### config.mk
export PLATFORM = asap7
export DESIGN_NAME = fetch_stage
export DESIGN_NICKNAME = d
export VERILOG_FILES = /design/src/rtl/core_types_pkg.sv /design/src/rtl/fetch_skid_buffer.sv /design/src/rtl/fetch_stage.sv
export SDC_FILE = /design/constraint.sdc
export NUM_CORES = 1
export LEC_CHECK = 0
export ABC_CLOCK_PERIOD_IN_PS = 324
export BUFFER_PORTS_ARGS = -buffer_cell BUFx3_ASAP7_75t_R
export CORE_MARGIN = 1
export CORE_UTILIZATION = 30
export CORNER = BC
export CTS_CLUSTER_SIZE = 12
export DETAILED_ROUTE_END_ITERATION = 10
export HOLD_SLACK_MARGIN = 6.0
export PLACE_DENSITY_LB_ADDON = 0.25
export SLEW_MARGIN = 5
export SYNTH_ARGS = -nofsm -noshare
export SYNTH_HDL_FRONTEND = slang
export SYNTH_SLANG_ARGS = --single-unit
### constraint.sdc
# times in ps, capacitances in fF
create_clock -name Clock -period 324 [get_ports Clock]
set_input_delay 97.2 -clock Clock [delete_from_list [all_inputs] [get_ports Clock]]
set_output_delay 97.2 -clock Clock [all_outputs]
set_load 0.5 [all_outputs]
### src/rtl/core_types_pkg.sv
// Shared core pipeline types: fetch FSM states, fetch packets and the branching redirect bundle.
package core_types_pkg;

    localparam logic [31:0] NOP_INSTR = 32'h0000_0013;

    typedef enum logic {
        RUN   = 1'b0,
        DRAIN = 1'b1
    } fetch_state_t;

    typedef struct packed {
        logic [31:0] instr;
        logic [31:0] pc;
        logic        valid;
    } fetch_pkt_t;

    typedef struct packed {
        logic        flush;
        logic        hold;
        logic [31:0] PCnext;
        logic [31:0] PCcurrent;
        logic        branch;
        logic        bypass;
    } branching_out_t;

    localparam fetch_pkt_t BUBBLE_PKT = '{instr: NOP_INSTR, pc: 32'h0, valid: 1'b0};

    // Bypass supplies an absolute target; a branch is PC-relative and wraps mod 2^32.
    function automatic logic [31:0] redirect_target(input branching_out_t br);
        return br.bypass ? {br.PCnext[31:1], 1'b0} : (br.PCcurrent + br.PCnext);
    endfunction

endpackage

### src/rtl/fetch_skid_buffer.sv
// One-entry buffer that parks a fetched packet while decode is holding.
module fetch_skid_buffer
    import core_types_pkg::*;
(
    input  logic       clk_i,
    input  logic       rst_ni,
    input  logic       load_i,
    input  logic       pop_i,
    input  logic       clear_i,
    input  fetch_pkt_t pkt_i,
    output logic       valid_o,
    output fetch_pkt_t pkt_o
);

    logic       valid_q, valid_d;
    fetch_pkt_t pkt_q, pkt_d;

    // Clear beats load beats pop.
    always_comb begin
        valid_d = valid_q;
        pkt_d   = pkt_q;
        if (clear_i) begin
            valid_d = 1'b0;
        end else if (load_i) begin
            valid_d = 1'b1;
            pkt_d   = pkt_i;
        end else if (pop_i) begin
            valid_d = 1'b0;
        end
    end

    always_ff @(posedge clk_i or negedge rst_ni) begin
        if (!rst_ni) begin
            valid_q <= 1'b0;
            pkt_q   <= BUBBLE_PKT;
        end else begin
            valid_q <= valid_d;
            pkt_q   <= pkt_d;
        end
    end

    assign valid_o = valid_q;
    assign pkt_o   = pkt_q;

endmodule

### src/rtl/fetch_stage.sv
// PC generation and instruction fetch: owns the PC, the IF/DEC register and the imem request.
module fetch_stage
    import core_types_pkg::*;
#(
    parameter logic [31:0] RESET_VECTOR = 32'h0000_0000
) (
    input  logic           Clock,
    input  logic           nReset,
    input  branching_out_t branching_in,
    output logic           imem_req,
    output logic [31:0]    imem_addr,
    input  logic           imem_ready,
    input  logic [31:0]    imem_rdata,
    output logic [31:0]    PCIF,
    output logic [31:0]    instrDEC,
    output logic [31:0]    PCDEC,
    output logic           validDEC
);

    fetch_state_t state_q, state_d;
    logic [31:0]  pc_q, pc_d;
    logic [31:0]  redirect_pc_q, redirect_pc_d;
    logic         outstanding_q, outstanding_d;
    fetch_pkt_t   ifdec_q, ifdec_d;

    logic         skid_valid, skid_load, skid_pop, skid_clear;
    fetch_pkt_t   skid_pkt, fetched_pkt;
    logic         redirect, transfer;
    logic [31:0]  target;

    assign redirect    = branching_in.branch | branching_in.bypass;
    assign target      = redirect_target(branching_in);
    assign imem_req    = nReset & ((state_q == DRAIN) | outstanding_q |
                                   (~skid_valid & ~branching_in.hold));
    assign imem_addr   = pc_q;
    assign transfer    = imem_req & imem_ready;
    assign fetched_pkt = '{instr: imem_rdata, pc: pc_q, valid: 1'b1};
    assign outstanding_d = imem_req & ~imem_ready;

    // A redirect that lands on a still-pending request must keep the address stable, so it drains first.
    always_comb begin
        state_d       = state_q;
        pc_d          = pc_q;
        redirect_pc_d = redirect_pc_q;
        ifdec_d       = ifdec_q;
        skid_load     = 1'b0;
        skid_pop      = 1'b0;
        skid_clear    = 1'b0;
        case (state_q)
            DRAIN: begin
                ifdec_d = BUBBLE_PKT;
                if (imem_ready) begin
                    state_d = RUN;
                    pc_d    = redirect ? target : redirect_pc_q;
                end else if (redirect) begin
                    redirect_pc_d = target;
                end
            end
            default: begin
                if (redirect) begin
                    ifdec_d    = BUBBLE_PKT;
                    skid_clear = 1'b1;
                    if (imem_req & ~imem_ready) begin
                        state_d       = DRAIN;
                        redirect_pc_d = target;
                    end else begin
                        pc_d = target;
                    end
                end else if (branching_in.flush) begin
                    ifdec_d    = BUBBLE_PKT;
                    skid_clear = 1'b1;
                end else if (branching_in.hold) begin
                    if (transfer) begin
                        skid_load = 1'b1;
                        pc_d      = pc_q + 32'd4;
                    end
                end else if (skid_valid) begin
                    ifdec_d  = skid_pkt;
                    skid_pop = 1'b1;
                end else if (transfer) begin
                    ifdec_d = fetched_pkt;
                    pc_d    = pc_q + 32'd4;
                end else begin
                    ifdec_d = BUBBLE_PKT;
                end
            end
        endcase
    end

    always_ff @(posedge Clock or negedge nReset) begin
        if (!nReset) begin
            state_q       <= RUN;
            pc_q          <= RESET_VECTOR;
            redirect_pc_q <= RESET_VECTOR;
            outstanding_q <= 1'b0;
            ifdec_q       <= BUBBLE_PKT;
        end else begin
            state_q       <= state_d;
            pc_q          <= pc_d;
            redirect_pc_q <= redirect_pc_d;
            outstanding_q <= outstanding_d;
            ifdec_q       <= ifdec_d;
        end
    end

    fetch_skid_buffer u_skid (
        .clk_i   (Clock),
        .rst_ni  (nReset),
        .load_i  (skid_load),
        .pop_i   (skid_pop),
        .clear_i (skid_clear),
        .pkt_i   (fetched_pkt),
        .valid_o (skid_valid),
        .pkt_o   (skid_pkt)
    );

    assign PCIF     = pc_q;
    assign instrDEC = ifdec_q.instr;
    assign PCDEC    = ifdec_q.pc;
    assign validDEC = ifdec_q.valid;

endmodule

* After elaboration in Yosys (flattened, before gate mapping)
Cells that the tools add are included.
** Operators by class
- Add/subtract/negate cells :: 2
- Equality and inequality tests :: 6
- Muxes and demuxes :: 40
- Bitwise operators :: 11
- Reductions and logical operators :: 6
** Operator list (number)
- 32-bit 2-to-1 mux :: 14
- 65-bit 2-to-1 mux :: 6
- 32-bit by 3-bit adder with 32-bit output (second input constant) :: 1
- 32-bit adder :: 1
- 1-bit 2-to-1 mux :: 20
- 1-bit bitwise AND :: 4
- 2-bit inequality test (second input constant) :: 2
- 4-bit by 1-bit inequality test with 1-bit output (second input constant) :: 1
- 4-bit inequality test (second input constant) :: 1
- 1-bit NOT :: 4
- 4-bit AND reduction :: 1
- 2-bit nonzero test :: 2
- 3-bit by 1-bit inequality test with 1-bit output (second input constant) :: 1
- 3-bit inequality test (second input constant) :: 1
- 1-bit OR :: 3
- 3-bit AND reduction :: 1
- 3-bit nonzero test :: 1
- 2-bit AND reduction :: 1
** Word-level totals
- Bits in registers :: 197
- Input bits :: 103
- Output and inout bits :: 130
- Logic and storage cells :: 76

* Depth between registers and ports, before layout
Gate-level depths: netlist of the first run.
- Word-level depth :: 12
- Mapped depth :: 12
- Mapped depth without buffers :: 11

* Modules after synthesis
A second synthesis of the first run with hierarchy kept.
** Second synthesis, totals
- Cells, all modules :: 1434
- Area, all modules :: 198.375 um2
** By module, submodules not included
- fetch_stage :: times used 1, cells an instance 1146, area an instance 154.038 um2, sequential area each 49.659 um2
- fetch_skid_buffer :: times used 1, cells an instance 288, area an instance 44.338 um2, sequential area each 25.019 um2

* Least setup slack after synthesis of the first run
OpenSTA, ideal clock, no wires.
- Path kind :: input-to-reg
- Start :: in branching_in[2] in the netlist's numbering
- End :: reg pc_q[20] (netlist: PCIF[20])
- Library setup time :: 15.0 ps
- Arrival time :: 340.3 ps
- Required time :: 309.0 ps
- Path slack :: -31.3 ps
- Stages :: 12
- Path buffers :: 1
- Path through :: AND2x2 > FAx1 > INVx1 > MAJx2 > OA211x2 > BUFx2 > OA211x2 > OA211x2 > AO21x1 > OR3x1 > AO32x1 > AOI21x1
** On the way
- Longest elaborated chain between the ends :: 5
- Elaborated cells on any way between the ends :: 7
- Classes of those cells :: 1 x add/sub; 6 x mux
** Ends and longest elaborated chain
- start: declaration :: line fetch_stage.sv:9 : input branching_out_t branching_in,
- 32-bit adder * :: line core_types_pkg.sv:30 : return br.bypass ? {br.PCnext[31:1], 1'b0} : (br.PCcurrent + br.PCnext);
- 32-bit 2-to-1 mux * :: line core_types_pkg.sv:30
- 32-bit 2-to-1 mux (on tied branches)
- 32-bit 2-to-1 mux (on tied branches) :: line fetch_stage.sv:60, fetch_stage.sv:52
- 32-bit 2-to-1 mux * :: line fetch_stage.sv:49 : case (state_q)
- end signal: assignment :: line fetch_stage.sv:99 : pc_q <= pc_d;
- end: declaration :: line fetch_stage.sv:21 : logic [31:0] pc_q, pc_d;
Every way passes the cells marked *; elsewhere a longest branch is shown, timed or not. The select of a mux whose other input is x is not followed.
A chain may end at the register's enable or synchronous reset.

* Worst setup path after layout of the first run
- Start :: reg pc_q[5] (netlist: PCIF[5])
- End :: reg pc_q[25] (netlist: PCIF[25])
** On the way
- Longest elaborated chain between the ends :: 7
** Ends and longest elaborated chain
- 32-bit by 3-bit adder with 32-bit output * :: line fetch_stage.sv:75, fetch_stage.sv:82
- 32-bit 2-to-1 mux * :: line fetch_stage.sv:73, fetch_stage.sv:80
- 32-bit 2-to-1 mux :: line fetch_stage.sv:77 : end else if (skid_valid) begin
- 32-bit 2-to-1 mux * :: line fetch_stage.sv:72 : end else if (branching_in.hold) begin
- 32-bit 2-to-1 mux * :: line fetch_stage.sv:69 : end else if (branching_in.flush) begin
- 32-bit 2-to-1 mux * :: line fetch_stage.sv:60 : if (redirect) begin
- 32-bit 2-to-1 mux * :: line fetch_stage.sv:49
Marked as above.

==> results of run 1 <==
-- cells in the final DEF (no fill, tap or decap), drive strengths merged, types with 2 or more instances in the layout --
cell type / instances
AO22: 7
INV: 190
AO32: 14
DFFASRHQN: 197
OA222: 4
AOI211: 14
AND2: 87
AO31: 11
OAI21: 25
TIEHI: 197
AND5: 3
OAI22: 65
OA211: 24
NAND3: 2
OR3: 91
AND4: 16
AOI221: 2
OR2: 28
OR4: 15
BUF: 425
OA21: 136
NOR2: 49
OA22: 2
XNOR2: 33
NOR3: 8
AND3: 73
OA31: 2
OR5: 6
NAND2: 80
MAJ: 26
AO221: 17
AO211: 3
AOI22: 7
XOR2: 39
AO21: 112
CKINVDC: 2
AOI21: 35
-- routing by layer --
| metal | track usage | up-vias | share of wire |
|---|---|---|---|
| M1 | - | 6105 | - |
| M6 | 0 | 0 | 0 |
| M2 | 0.2052 | 9129 | 0.42 |
| M5 | 0.01984 | 0 | 0.032 |
| M7 | 0 | - | 0 |
| M4 | 0.02362 | 157 | 0.088 |
| M3 | 0.1591 | 871 | 0.46 |
-- sequential cells by signal, summed over array words and instances (netlist names) --
| signal | flops |
|---|---|
| redirect_pc_q | 32 |
| u_skid.valid_o | 1 |
| PCDEC | 32 |
| PCIF | 32 |
| outstanding_q | 1 |
| state_q | 1 |
| validDEC | 1 |
| u_skid.pkt_o | 65 |
| instrDEC | 32 |
-- kinds of logic (layout without fill, tap and decap cells) --
family,Yosys count,after routing,share of synthesized area
AO/OA/AOI/OAI,481,481,0.2749
XOR/XNOR,72,72,0.05596
adder cells (fa/ha/maj),27,27,0.01752
buffers and inverters,322,617,0.08838
flip-flops,197,197,0.3619
other,1,197,0.0002120
AND/OR/NAND/NOR,458,458,0.2011
-- worst max-delay path, delay by kind of cell, from the launching register on --
family | cells | cell delay [ps]
AND/OR/NAND/NOR | 5 | 170
flip-flops | 1 | 43
AO/OA/AOI/OAI | 4 | 89
-- final timing paths --
check                                start              end  slack, ps  depth (start not counted)
setup / recovery                   PCIF[5]         PCIF[25]         13                          9
hold / removal             u_skid.pkt_o[0]  u_skid.pkt_o[0]         37                          1
setup reg to reg                   PCIF[5]         PCIF[25]         13                          9
hold reg to reg            u_skid.pkt_o[0]  u_skid.pkt_o[0]         37                          1
max in group asynchronous           nReset         PCIF[29]        135                          3
min in group asynchronous           nReset     instrDEC[24]         58                          2
-- layout make-up --
| cell class | instances | area share |
|---|---|---|
| Clock buffer | 20 | 0.02300 |
| Clock inverter | 12 | 0.005978 |
| Inverter | 180 | 0.03074 |
| Multi-Input combinational cell | 1038 | 0.4437 |
| Sequential cell | 197 | 0.2916 |
| Tap cell | 241 | 0.02744 |
| Tie cell | 197 | 0.03365 |
| Timing Repair Buffer | 405 | 0.1439 |
-- through the flow --
step                TNS (ps)  power, W  hold WS, ps
floorplan             -98.25  0.001916        34.92
global placement      -417.1  0.002257        36.04
detailed placement    -458.5  0.002266        36.14
CTS                        0  0.003220        36.67
global route               0  0.003312        39.02
finish                     0  0.003201        36.92
-- power groups by stage --
stage          logic, W  registers [W]  clock network (W)
6_report        0.00117        0.00108           0.000954
5_1_grt         0.00122        0.00109           0.000998
4_1_cts         0.00117        0.00108           0.000967
3_5_place_dp    0.00117        0.00110                  0
3_3_place_gp    0.00116        0.00109                  0
2_1_floorplan  0.000827        0.00109                  0
==> flow_summary.yaml, run 1 <==
global_route:
  grt_use_total: 0.08319
  grt_max_degree: 120
  grt_pass1_wl_um: 8443
  grt_remaining_overflow: 0
  first_global_vias: 14740
finish:
  diodes: 0
  nFillCells: 3347
  multiInputGateArea_um2: 113.6
  final_cells: 2290
  drive_above_1_share: 0.4090
  syn_to_final_growth_pct: 24.10
  nets: 2140
  seqCellArea_um2: 74.68
  final_core_utilization: 0.3773
  final_area_um2: 256.1
placement:
  dpl-instance-area_um2: 248.7
  dpl.hpwl_um: 4332
  io_buffers: 232
  place_inst: 2258
  pre_cts_ws_ps: -24.29
  routabilityCongestion: 0.5668
power:
  power_density_nw_per_um2: 12500
  p_sw_w: 0.001066
  pwr-share-seq: 0.338
  ir_drop_v: 0.005523
  switching_share: 0.3329
  p_int_w: 0.002135
  power_frac_clock: 0.298
  p_comb_frac: 0.364
  power.leakage_nw: 147.8
synthesis:
  yosys.area.top_type_share: 0.3619
  synth_seq_cells: 197
  synthCells: 1558
  synth.most_common_cell: "DFFASRHQNx1"
  synth_area_leaders: "DFFASRHQNx1, OA21x2, BUFx2, AO21x1, OAI22x1"
  synthTopCellsByCount: "DFFASRHQNx1, INVx1, BUFx2"
  yosysSeqAreaShare: 0.3619
  synth_flop_cell: "DFFASRHQNx1"
  syn_area_per_cell_um2: 0.1325
  async_reset_ff_frac: 1.000
  ys_types: 39
  yosysTopAreaCell: "DFFASRHQNx1"
  synth_area_um2: 206.4
  yosys_warnings: 1
route:
  drtIter0Drc: 300
  via_per_inst: 7.101
  route.detailed.drc: 0
  drtPass1Iterations: 4
  antenna_left: 0
  wl_m4_um: 486
  routed_wirelength_um: 5541
  wl_m3_um: 2574
  wl_m2_um: 2305
  wl_per_cell_um: 2.420
  vias: 16260
timing:
  max_freq_mhz: 3221
  relSlewSlack: 0.1014
  finClkSkew_ps: 5.798
  period_needed_ps: 310.5
  finalSetupViolCount: 0
  fin_crit_sh: 0.9584
  setup_slack_ps: 13.49
  finalHoldViolCount: 0
  rsz0062_at_grt: "false"
  worstMarginPinSlew_ps: 287.6
  report.final.slew_viol_count: 0
die:
  start_util: 0.3040
  ios: 233
  core_area_um2: 678.8
  die-area_um2: 796.8
  die_x_um: 28.23
  dieHeight_um: 28.23
  num_rows: 96
clock_tree:
  cts_tree: "done"
  cts_buffer_depth: 2
  cts_root_buffer: "BUFx8"
  clock_latency_ps: 62
  cts_resized: 0
  cts_buffers: 17
  cts_sinks: 197
  cts_setup_buffers: 0
  clkTransAtPathRegs_ps: 14
  ctsHtreeMaxLevel: 4
  cts.hold.buffers_added: 0
run_status:
  outcome: "finished, final reports clean"
worst_setup_path:
  worst_path_max_delay_cell: "DFFASRHQNx1"
  max_stage_delay_ps: 43
  critPathMaxFanout: 3
  crit_chain: "OR5x1 > OR5x1 > OR4x1 > OR3x1 > AO32x1 > OR3x1 > AO31x2 > OA31x2 > OA211x2"
  worstSetupStartpointType: "register"
  crit_type: "register to register"
  critPathCaptureType: "register"
  cp.arrival_ps: 367
  required_ps: 381
run:
  drv_cap: 0
worst_hold_path:
  hold_class: "register to register"
(Power assumes the default switching activity.)
==> inputs of run 2 (changes only) <==
--- a/config.mk
+++ b/config.mk
@@ -8,7 +8,7 @@
 export ABC_CLOCK_PERIOD_IN_PS = 324
 export BUFFER_PORTS_ARGS = -buffer_cell BUFx3_ASAP7_75t_R
 export CORE_MARGIN = 1
-export CORE_UTILIZATION = 30
+export CORE_UTILIZATION = 53
 export CORNER = BC
 export CTS_CLUSTER_SIZE = 12
 export DETAILED_ROUTE_END_ITERATION = 10
==> flow_summary.yaml, run 2 (synthesis gave the netlist of run 1 again) <==
run_status:
  outcome: "finished, violations left"
  violations: "slew limit"
worst_setup_path:
  cp.arrival_ps: 361
  path_common_cell: "OR3x1"
  critPathBufInv: 0
  crit_chain: "OR3x1 > OR5x1 > OR4x1 > OR3x1 > AO32x1 > OR3x1 > AO31x2 > OA31x2 > OA211x2"
  worst_path_max_delay_cell: "DFFASRHQNx1"
  critPathMaxFanout: 5
  max_stage_delay_ps: 54
  critPathCaptureType: "register"
  crit_type: "register to register"
  crit_family: "simple AND/OR/NAND/NOR gates"
  worstSetupStartpointType: "register"
  required_ps: 383
die:
  num_rows: 72
  dieHeight_um: 21.73
  die_x_um: 21.73
  die-area_um2: 472.3
  ios: 233
  core_area_um2: 382.1
  start_util: 0.5401
clock_tree:
  cts_sinks: 197
  cts_buffer_depth: 2
  cts_root_buffer: "BUFx4"
  cts.hold.buffers_added: 0
  cts_tree: "done"
  clock_latency_ps: 65
  cts_resized: 0
  cts_buffers: 17
  clkTransAtPathRegs_ps: 13
  ctsHtreeMaxLevel: 4
  cts_setup_buffers: 0
finish:
  largest_register_ff_count: 65
  nets: 2121
  diodes: 0
  drive_above_1_share: 0.4032
  final_common_cell: "BUFx3"
  final_core_utilization: 0.6526
  final_cells: 2173
  final_cell_mix: "BUFx3, DFFASRHQNx1, TIEHIx1"
  syn_to_final_growth_pct: 20.84
  nFillCells: 2087
route:
  route.detailed.drc: 0
  via_per_inst: 7.434
  routed_wirelength_um: 4906
  drtPass1Iterations: 4
  vias: 16160
  wl_per_cell_um: 2.258
  antenna_left: 0
  drtIter0Drc: 389
global_route:
  grt_use_total: 0.1246
  first_global_vias: 14530
  grt_remaining_overflow: 0
  grt_pass1_wl_um: 7710
  grt_max_degree: 111
power:
  power.leakage_nw: 144.1
  power_density_nw_per_um2: 11870
  p_total_w: 0.002961
  ir_drop_v: 0.005083
timing:
  worstMarginPinSlew_ps: 324.9
  whs_ps: 38.09
  setup_slack_ps: 22.45
  fin_crit_sh: 0.9307
  rsz0062_at_grt: "false"
  report.final.slew_viol_count: 18
  finClkSkew_ps: 4.239
  finalHoldViolCount: 0
  finalSetupViolCount: 0
  max_freq_mhz: 3316
  period_needed_ps: 301.6
  relSlewSlack: -0.01541
placement:
  place_inst: 2142
  routabilityCongestion: 0.5729
  dpl.hpwl_um: 3840
  pre_cts_ws_ps: -24.19
  io_buffers: 232
run:
  drv_cap: 0
worst_hold_path:
  hold_class: "register to register"
[run 2: changes by cell type in the layout (fill, tap and decap cells not counted), sizes merged]
cell,delta
CKINVDC,-2
INV,-4
BUF,-14
[run 2: per-stage QoR]
stage	instance area [um2]	setup TNS (ps)
floorplan	215.2	-98.25
global placement	244.2	-316.7
detailed placement	244.2	-391.0
CTS	249.4	0
global route	249.4	0
finish	249.4	0
[run 2: final timing paths]
check | startpoint | endpoint | slack [ps] | cells past startpoint
max | PCIF[9] | PCIF[25] | 22 | 9
min | u_skid.pkt_o[0] | u_skid.pkt_o[0] | 38 | 1
max reg2reg | PCIF[9] | PCIF[25] | 22 | 9
min reg2reg | u_skid.pkt_o[0] | u_skid.pkt_o[0] | 38 | 1
max in group asynchronous | nReset | u_skid.pkt_o[37] | 130 | 2
min in group asynchronous | nReset | u_skid.pkt_o[63] | 51 | 2
[run 2: layout make-up]
class | instances | area (um2) | area share
timing repair buffer | 386 | 35.24 | 0.1413
inverter | 180 | 7.873 | 0.03157
clock inverter | 6 | 0.4811 | 0.001929
tap | 144 | 4.199 | 0.01684
tie | 197 | 8.617 | 0.03456
clock buffer | 25 | 4.636 | 0.01859
sequential | 197 | 74.68 | 0.2995
multi-input combinational | 1038 | 113.6 | 0.4557
[run 2: metal layers]
layer	up-vias	wire (um)	share of wire	global-route usage
M7	-	0	0	0
M6	0	0	0	0
M5	2	124	0.025	0.02658
M4	140	544	0.11	0.02501
M3	1124	2481	0.51	0.2575
M2	8823	1754	0.36	0.2987
M1	6066	-	-	-
[run 2: worst reg2reg max path: stages (launching register included)]
cell         delay (ps)
DFFASRHQNx1          54
OR3x1                28
OR5x1                38
OR4x1                36
OR3x1                29
AO32x1               30
OR3x1                25
AO31x2               15
OA31x2               19
OA211x2              25
[run 2: report_power, final]
part           total [W]  switching, W  leakage (nW)  internal (W)
Clock           0.000734      0.000331          4.67      0.000402
Sequential       0.00109      0.000132          22.8      0.000955
Combinational    0.00114      0.000515           117      0.000625
Total            0.00296      0.000979           144       0.00198
==> inputs of run 3 (changes only) <==
--- a/config.mk
+++ b/config.mk
@@ -14,6 +14,7 @@
 export DETAILED_ROUTE_END_ITERATION = 10
 export HOLD_SLACK_MARGIN = 6.0
 export PLACE_DENSITY_LB_ADDON = 0.25
+export SETUP_SLACK_MARGIN = 30.0
 export SLEW_MARGIN = 5
 export SYNTH_ARGS = -nofsm -noshare
 export SYNTH_HDL_FRONTEND = slang
==> flow_summary.yaml, run 3 (synthesis gave the netlist of run 1 again) <==
run_status:
  outcome: "finished, final reports clean"
route:
  drtPass1Iterations: 4
  drtIter0Drc: 370
  antenna_left: 0
  routed_wirelength_um: 4846
  vias: 16140
  route.detailed.drc: 0
  wl_per_cell_um: 2.236
  via_per_inst: 7.447
finish:
  diodes: 0
  final_cells: 2167
  drive_above_1_share: 0.4039
  nets: 2117
  final_core_utilization: 0.6509
  largest_register_ff_count: 65
  final_cell_mix: "BUFx3, DFFASRHQNx1, TIEHIx1"
  final_common_cell: "BUFx3"
  nFillCells: 2045
  syn_to_final_growth_pct: 20.52
clock_tree:
  ctsHtreeMaxLevel: 4
  cts_root_buffer: "BUFx4"
  cts_buffers: 17
  cts_buffer_depth: 2
  clock_latency_ps: 64
  clkTransAtPathRegs_ps: 14
  cts_sinks: 197
  cts_tree: "done"
timing:
  finalSetupViolCount: 0
  fin_setup_tns_ps: 0
  report.final.slew_viol_count: 0
  whs_ps: 37.20
  relSlewSlack: 0.4489
  finClkSkew_ps: 3.958
  worstMarginPinSlew_ps: 176.3
  period_needed_ps: 297.7
  fin_crit_sh: 0.9189
  max_freq_mhz: 3359
  rsz0062_at_grt: "true"
  finalHoldViolCount: 0
worst_setup_path:
  worstSetupStartpointType: "register"
  critPathBufInv: 0
  worst_path_max_delay_cell: "DFFASRHQNx1"
  max_stage_delay_ps: 44
  critPathCaptureType: "register"
  critPathMaxFanout: 3
  crit_family: "simple AND/OR/NAND/NOR gates"
  crit_chain: "OR5x1 > OR5x1 > OR4x1 > OR3x1 > AO32x1 > OR3x1 > AO31x2 > OA31x2 > OA211x2"
  required_ps: 382
  r2r_setup_slack_ps: 26
  cp.arrival_ps: 356
  crit_type: "register to register"
global_route:
  grt_use_total: 0.1226
  first_global_vias: 14510
  grt_pass1_wl_um: 7630
  grt_remaining_overflow: 0
  grt_max_degree: 93
power:
  ir_drop_v: 0.004189
  power.leakage_nw: 143.5
  power_density_nw_per_um2: 11770
die:
  ios: 233
  start_util: 0.5401
  die-area_um2: 472.3
  dieHeight_um: 21.73
  die_x_um: 21.73
  core_area_um2: 382.1
  num_rows: 72
placement:
  io_buffers: 232
  dpl.hpwl_um: 3797
  routabilityCongestion: 0.5652
  place_inst: 2136
worst_hold_path:
  hold_class: "register to register"
run:
  drv_cap: 0
run 3: per-layer routing:
| layer | track usage | share of wire | wire length, um | up-vias |
|---|---|---|---|---|
| M3 | 0.2496 | 0.50 | 2413 | 1113 |
| M4 | 0.02778 | 0.11 | 552 | 163 |
| M1 | - | - | - | 6056 |
| M7 | 0 | 0 | 0 | - |
| M5 | 0.03191 | 0.031 | 149 | 2 |
| M2 | 0.2902 | 0.36 | 1730 | 8803 |
| M6 | 0 | 0 | 0 | 0 |
run 3: power breakdown:
part           leakage (nW)  total, W  internal (W)  switching (W)
clock network          4.42  0.000705      0.000377       0.000328
registers              22.8   0.00108      0.000953       0.000130
logic                   116   0.00114      0.000624       0.000515
run 3: worst paths after layout:
path / from / cells after the start / to
max: PCIF[5] / 9 / PCIF[25]
min: u_skid.pkt_o[0] / 1 / u_skid.pkt_o[0]
max reg2reg: PCIF[5] / 9 / PCIF[25]
min reg2reg: u_skid.pkt_o[0] / 1 / u_skid.pkt_o[0]
max in group asynchronous: nReset / 3 / instrDEC[4]
min in group asynchronous: nReset / 2 / PCDEC[2]
run 3: cell type report:
type,count,area [um2],area share
multi-input cells,1038,114.0,0.4582
flip-flops and latches,197,74.68,0.3003
repair buffers,382,34.54,0.1389
tie cells,197,8.617,0.03464
inverters,180,7.902,0.03177
clock buffers,22,4.257,0.01712
well taps,144,4.199,0.01688
clock inverters,7,0.5686,0.002286
run 3: metrics by stage:
| stage | total power, W | area (um2) | setup WS, ps |
|---|---|---|---|
| after global routing | 0.003014 | 248.7 | 23.11 |
| after floorplan | 0.001929 | 217.7 | -20.04 |
| after CTS | 0.002933 | 248.7 | 27.67 |
| after detailed placement | 0.002234 | 243.7 | -22.57 |
| final | 0.002928 | 248.7 | 26.27 |
| after global placement | 0.002220 | 243.7 | -20.72 |
run 3: timing repair:
item / in CTS / in global routing
setup endpoints to repair: 1 / 5
pin swaps: 6 / 1
gates cloned: 0 / 0
setup buffers: 2 / 0
gates resized for setup: 0 / 1
hold buffers: 0 / 0
endpoints found under the hold margin: 0 / 0
